<file path="config.mk">
export PLATFORM = asap7
export DESIGN_NAME = tiny16_uart_tx
export DESIGN_NICKNAME = d
export VERILOG_FILES = /design/src/rtl/tiny16_uart_tx.sv
export SDC_FILE = /design/constraint.sdc
export NUM_CORES = 1
export LEC_CHECK = 0
export ABC_AREA = 1
export BUFFER_PORTS_ARGS = -buffer_cell BUFx4_ASAP7_75t_R
export CAP_MARGIN = 20
export CORE_ASPECT_RATIO = 1.2
export CORE_UTILIZATION = 61
export CORNER = BC
export DETAILED_ROUTE_END_ITERATION = 8
export PLACE_DENSITY_LB_ADDON = 0.12
export SYNTH_ARGS = -nofsm -noshare
export SYNTH_HDL_FRONTEND = slang
export SYNTH_SLANG_ARGS = --single-unit
</file>
<file path="constraint.sdc">
# times in ps, capacitances in fF
create_clock -name CLK -period 350 [get_ports CLK]
set_input_delay 52.5 -clock CLK [delete_from_list [all_inputs] [get_ports CLK]]
set_output_delay 52.5 -clock CLK [all_outputs]
set_load 0.5 [all_outputs]
</file>
<file path="src/rtl/tiny16_uart_tx.sv">
// tiny16_uart_tx: byte FIFO drained by an 8N1 serial transmitter at a fixed baud rate
module tiny16_uart_tx #(
  parameter int CLK_DIV = 1250,
  parameter int FIFO_DEPTH = 4
) (
  input  logic                          CLK,
  input  logic                          RST,
  input  logic [7:0]                    DATA,
  input  logic                          WR,
  output logic                          READY,
  output logic                          TX,
  output logic                          BUSY,
  output logic [$clog2(FIFO_DEPTH):0]   COUNT
);
  localparam int AW = $clog2(FIFO_DEPTH);
  localparam logic [15:0] RELOAD = 16'(CLK_DIV - 1);
  typedef enum logic [1:0] {ST_IDLE, ST_START, ST_DATA, ST_STOP} state_t;
  state_t state, state_n;
  logic [7:0] mem [FIFO_DEPTH];
  logic [AW-1:0] wptr, rptr;
  logic [15:0] baud, baud_n;
  logic [2:0] idx, idx_n;
  logic [7:0] shift, shift_n;
  logic tx_n, tick, push, pop;
  assign READY = COUNT != (AW+1)'(FIFO_DEPTH);
  assign BUSY = state != ST_IDLE || COUNT != '0;
  assign tick = baud == '0;
  assign push = WR && READY;
  // the end of a stop bit pops directly so consecutive frames have no idle gap
  assign pop = COUNT != '0 && (state == ST_IDLE || (state == ST_STOP && tick));
  always_comb begin
    state_n = state;
    idx_n = idx;
    shift_n = shift;
    baud_n = (tick || state == ST_IDLE) ? RELOAD : baud - 16'd1;
    case (state)
      ST_IDLE:  state_n = pop ? ST_START : ST_IDLE;
      ST_START: begin
        state_n = tick ? ST_DATA : ST_START;
        idx_n = tick ? 3'd0 : idx;
      end
      ST_DATA:  begin
        shift_n = tick ? shift >> 1 : shift;
        idx_n = tick ? idx + 3'd1 : idx;
        state_n = (tick && idx == 3'd7) ? ST_STOP : ST_DATA;
      end
      ST_STOP:  state_n = tick ? (pop ? ST_START : ST_IDLE) : ST_STOP;
      default:  state_n = ST_IDLE;
    endcase
    if (pop) shift_n = mem[rptr];
    tx_n = state_n == ST_START ? 1'b0 : state_n == ST_DATA ? shift_n[0] : 1'b1;
  end
  always_ff @(posedge CLK) begin
    if (RST) begin
      state <= ST_IDLE;
      baud <= '0;
      idx <= '0;
      shift <= '0;
      TX <= 1'b1;
      wptr <= '0;
      rptr <= '0;
      COUNT <= '0;
    end else begin
      state <= state_n;
      baud <= baud_n;
      idx <= idx_n;
      shift <= shift_n;
      TX <= tx_n;
      wptr <= push ? wptr + AW'(1) : wptr;
      rptr <= pop ? rptr + AW'(1) : rptr;
      COUNT <= COUNT + (AW+1)'(push) - (AW+1)'(pop);
    end
  end
  always_ff @(posedge CLK) begin
    if (!RST && push) mem[wptr] <= DATA;
  end
endmodule

</file>
==> impl_summary.md <==
Outcome
The run finished with clean final reports.

Critical path
STA classifies the critical path endpoint as a flop. The length in cells of the worst reg-to-reg path is 11. The worst endpoint data arrival time is 302 ps.

For this run, the slowest stage of the critical path takes 49 ps. On the critical path, the stage with the largest delay is an instance of DFFHQNx1_ASAP7_75t_R. The dominant delay contributor by cell family on the critical path is simple AND/OR/NAND/NOR gates. In this run the number of cells on the critical path is 11. The startpoint type of the worst setup path is a flop.

The peak fanout along the critical path is 17. The launching element of the worst setup path is baud[0]. The worst path buffer plus inverter count is 1. By startpoint and endpoint, the worst setup path is classified as reg2reg. The signal on the critical path passes through NAND2x2 -> NOR2x2 -> NAND2x2 -> NOR2x2 -> OAI21x1 -> BUFx3 -> NOR2x1 -> FAx1 -> NAND2x1 -> AND2x2 -> OA21x2. The launching point of the worst reg2reg path is baud[0]. The data required time at the worst endpoint is 396 ps.

STA
In the finished design, the share of the clock period the worst path needs comes to 73.2%. The maximum frequency from static timing analysis is 3900 MHz. Setup violations remaining at the end of the flow were counted as 0. The clock skew is 4.16 ps. Summed over all failing endpoints, the final setup total negative slack is 0 ps. Setup repair after global routing left no endpoint under its margin. The number of hold violations in the final report is 0. The actual slew at the worst max-slew pin is 111 ps. Subtracting the final worst setup slack from the clock period gives 256 ps. In this run the tightest slew margin relative to its limit is 65.2%. The max-slew violation count was 0.

Floorplanning
The row count is 35. The die covers 119 um2. The core footprint is 76.5 um2. The count of pins on the block boundary is 17. The effective utilization at floorplan is 63.2%.

The x dimension of the die is 10.1 um. In this run the vertical extent of the chip is 11.8 um.

Synthesis
Counting distinct cell types in the post-synthesis netlist gives 29. After synthesis the cells add up to 48.4 um2. After technology mapping, the gate count stands at 378. Each instance of the synthesized netlist takes up on average 0.128 um2.

The share of flip-flops with an asynchronous set or reset after synthesis is 0%. For this run, the number of Yosys warnings is 1. Synthesis inferred 71 register bits. Counting every net in the synthesized netlist gives 390. The sequential fraction of the synthesis area is 42.8%. The most used flip-flop cell after synthesis is DFFHQNx1_ASAP7_75t_R.

Clocking
The H-tree depth is 3. The worst-case clock buffer depth is 2. TritonCTS created 9 clock buffers.

The clock reaches the later pin of the worst-skew pair after 46 ps. The number of buffers added for setup after CTS is 0. The post-CTS resize count is 0.

TritonCTS built the clock tree. The post-CTS clock slew at the launch and capture registers of the worst setup and hold paths is 26 ps. The tree built by TritonCTS fans out to 71 sinks.

The cts-stage hold buffer count is 0. The tree is rooted in a BUFx2_ASAP7_75t_R.

GRT
The total routing usage reported by global routing is 7.79%. For this run the aggregate overflow at the end of global routing stands at 0. Entering global routing, the biggest net connects 22 pins.

The first global-routing pass estimated 1200 um of wire. The number of global-route vias before repair was 2858.

Routing
In the detailed route, the total length drawn on M3 is 342 um. Dividing the detail-routed wire length by the instance count gives 1.48 um. The highest layer touched by signal routing is M5. The detailed router put a total of 283 um of wire on M2.

The wire length after detailed routing is 686 um. Using the TritonRoute via totals, the vias-per-cell ratio works out to 6.41. The violation count after the first detailed-routing iteration is 58. For this block, the via count after detailed routing is 2979.

For this run, design rule violations remaining after detail routing come to 0. The first-pass iteration count of the detailed router is 3. In the detailed route, the total length drawn on M4 is 42 um.

The number of nets still failing antenna checks after routing is 0.

Worst hold path
The worst hold path begins at DATA[4]. The number of cells traversed by the worst hold path is 2. The class of the worst hold path is in2reg.

Pwr
The total leakage power is 0.0316 uW. The total power divided by cell area is 26400 nW/um2. Across the VDD grid, the largest voltage drop is 5720 uV.

Finish
The final design area excluding fillers is 52.6 um2. Compared with the post-synthesis result, the final layout area differs by 8.77%. At the end of the flow the core is filled with cells to 68.7%. The layout has 421 filler cells.

Of the cells placed in the final design, the portion with a size suffix greater than 1 is 21.8%. The final layout net count is 402. The number of antenna diodes in the final layout is 0.

Place
The count of buffers added on input and output ports is 16. The congestion estimate from routability-driven global placement came to 0.541. The wire-length estimate of the detail-placed layout is 491 um. The placed cell area is 50.7 um2.

Job
The number of max-cap violations is 0.
-- sequential cells by signal, indices dropped and copies added, names as in the netlist, named ones only --
register	count
COUNT	3
TX	1
baud	16
idx	3
mem	32
rptr	2
shift	8
state	2
wptr	2
-- power by group --
part	switching, uW	leakage (uW)	internal, uW	total (uW)
Clock	106	0.00157	131	237
Sequential	81.6	0.0110	504	586
Combinational	268	0.0190	295	563
Total	456	0.0316	930	1390
-- routing by layer --
layer | vias up | track usage, %
M7 | - | 0
M6 | 0 | 0
M5 | 0 | 2.77
M4 | 22 | 2.51
M3 | 96 | 15.9
M2 | 1603 | 16.9
M1 | 1258 | -
-- worst register-to-register path, stage delays in order, from the launching register on --
cell,delay [ps]
DFFHQNx1_ASAP7_75t_R,49
NAND2x2_ASAP7_75t_R,19
NOR2x2_ASAP7_75t_R,19
NAND2x2_ASAP7_75t_R,17
NOR2x2_ASAP7_75t_R,22
OAI21x1_ASAP7_75t_R,19
BUFx3_ASAP7_75t_R,31
NOR2x1_ASAP7_75t_R,19
FAx1_ASAP7_75t_R,26
NAND2x1_ASAP7_75t_R,9
AND2x2_ASAP7_75t_R,15
OA21x2_ASAP7_75t_R,13
-- per-stage QoR --
stage | setup slack [ps] | cells | hold slack [ps] | total power (uW)
after floorplan | 83.5 | 378 | 43.7 | 1110
after global placement | 95.5 | 449 | 45.5 | 1160
after detailed placement | 90.8 | 449 | 45.9 | 1160
after CTS | 92.7 | 465 | 23.2 | 1390
after global routing | 80.0 | 465 | 20.4 | 1440
final | 93.9 | 465 | 24.5 | 1390
-- kinds of logic after synthesis --
group           Yosys count  synth area share [%]
buf+inv                  50                  6.30
xor+xnor                  6                  2.02
compound gates          117                  23.4
fa+ha+maj                 1                 0.422
simple gates            133                  25.1
flops                    71                  42.8
-- cells in the final DEF, fill, tap and decap left out, drive strengths merged --
cell type / count
AO21: 73
DFFHQN: 71
NOR2: 59
BUF: 35
INV: 32
NAND2: 31
AND3: 25
OA21: 24
AND2: 13
AOI21: 11
XNOR2: 4
OAI21: 4
OAI22: 3
OR3: 2
XOR2: 2
OR2: 1
AOI211: 1
OA211: 1
NOR3: 1
NAND3: 1
FA: 1
-- synth_stat cells (2+ instances only) --
cell                   n  area, um2
OAI22x1_ASAP7_75t_R    3      0.437
OA21x2_ASAP7_75t_R    24       2.45
AND3x1_ASAP7_75t_R    25       2.19
XNOR2x2_ASAP7_75t_R    4      0.642
INVx1_ASAP7_75t_R     31       1.36
AND2x2_ASAP7_75t_R    13       1.14
DFFHQNx1_ASAP7_75t_R  71       20.7
NAND2x2_ASAP7_75t_R    3      0.437
AOI21x1_ASAP7_75t_R   11       1.28
NAND2x1_ASAP7_75t_R   28       2.45
NOR2x2_ASAP7_75t_R     2      0.292
BUFx4f_ASAP7_75t_R     4      0.467
OAI21x1_ASAP7_75t_R    4      0.467
NOR2x1_ASAP7_75t_R    57       4.99
BUFx2_ASAP7_75t_R      8      0.583
BUFx3_ASAP7_75t_R      5      0.437
AO21x1_ASAP7_75t_R    73       6.39
-- path summary, 6_finish.rpt --
| kind | endpoint | slack [ps] |
|---|---|---|
| worst min-delay path | mem[0][4] | 24 |
| worst max register to register | COUNT[2] | 94 |
| worst min register to register | flop | 47 |
| worst max-delay path | COUNT[2] | 94 |
-- layout make-up --
class | count | area, um2 | area share, %
repair buffers | 19 | 1.90 | 3.60
well taps | 70 | 2.04 | 3.88
multi-input cells | 257 | 24.6 | 46.8
flip-flops and latches | 71 | 20.7 | 39.4
inverters | 32 | 1.41 | 2.69
clock buffers | 16 | 1.94 | 3.69
Power figures use the tool's default switching activity.
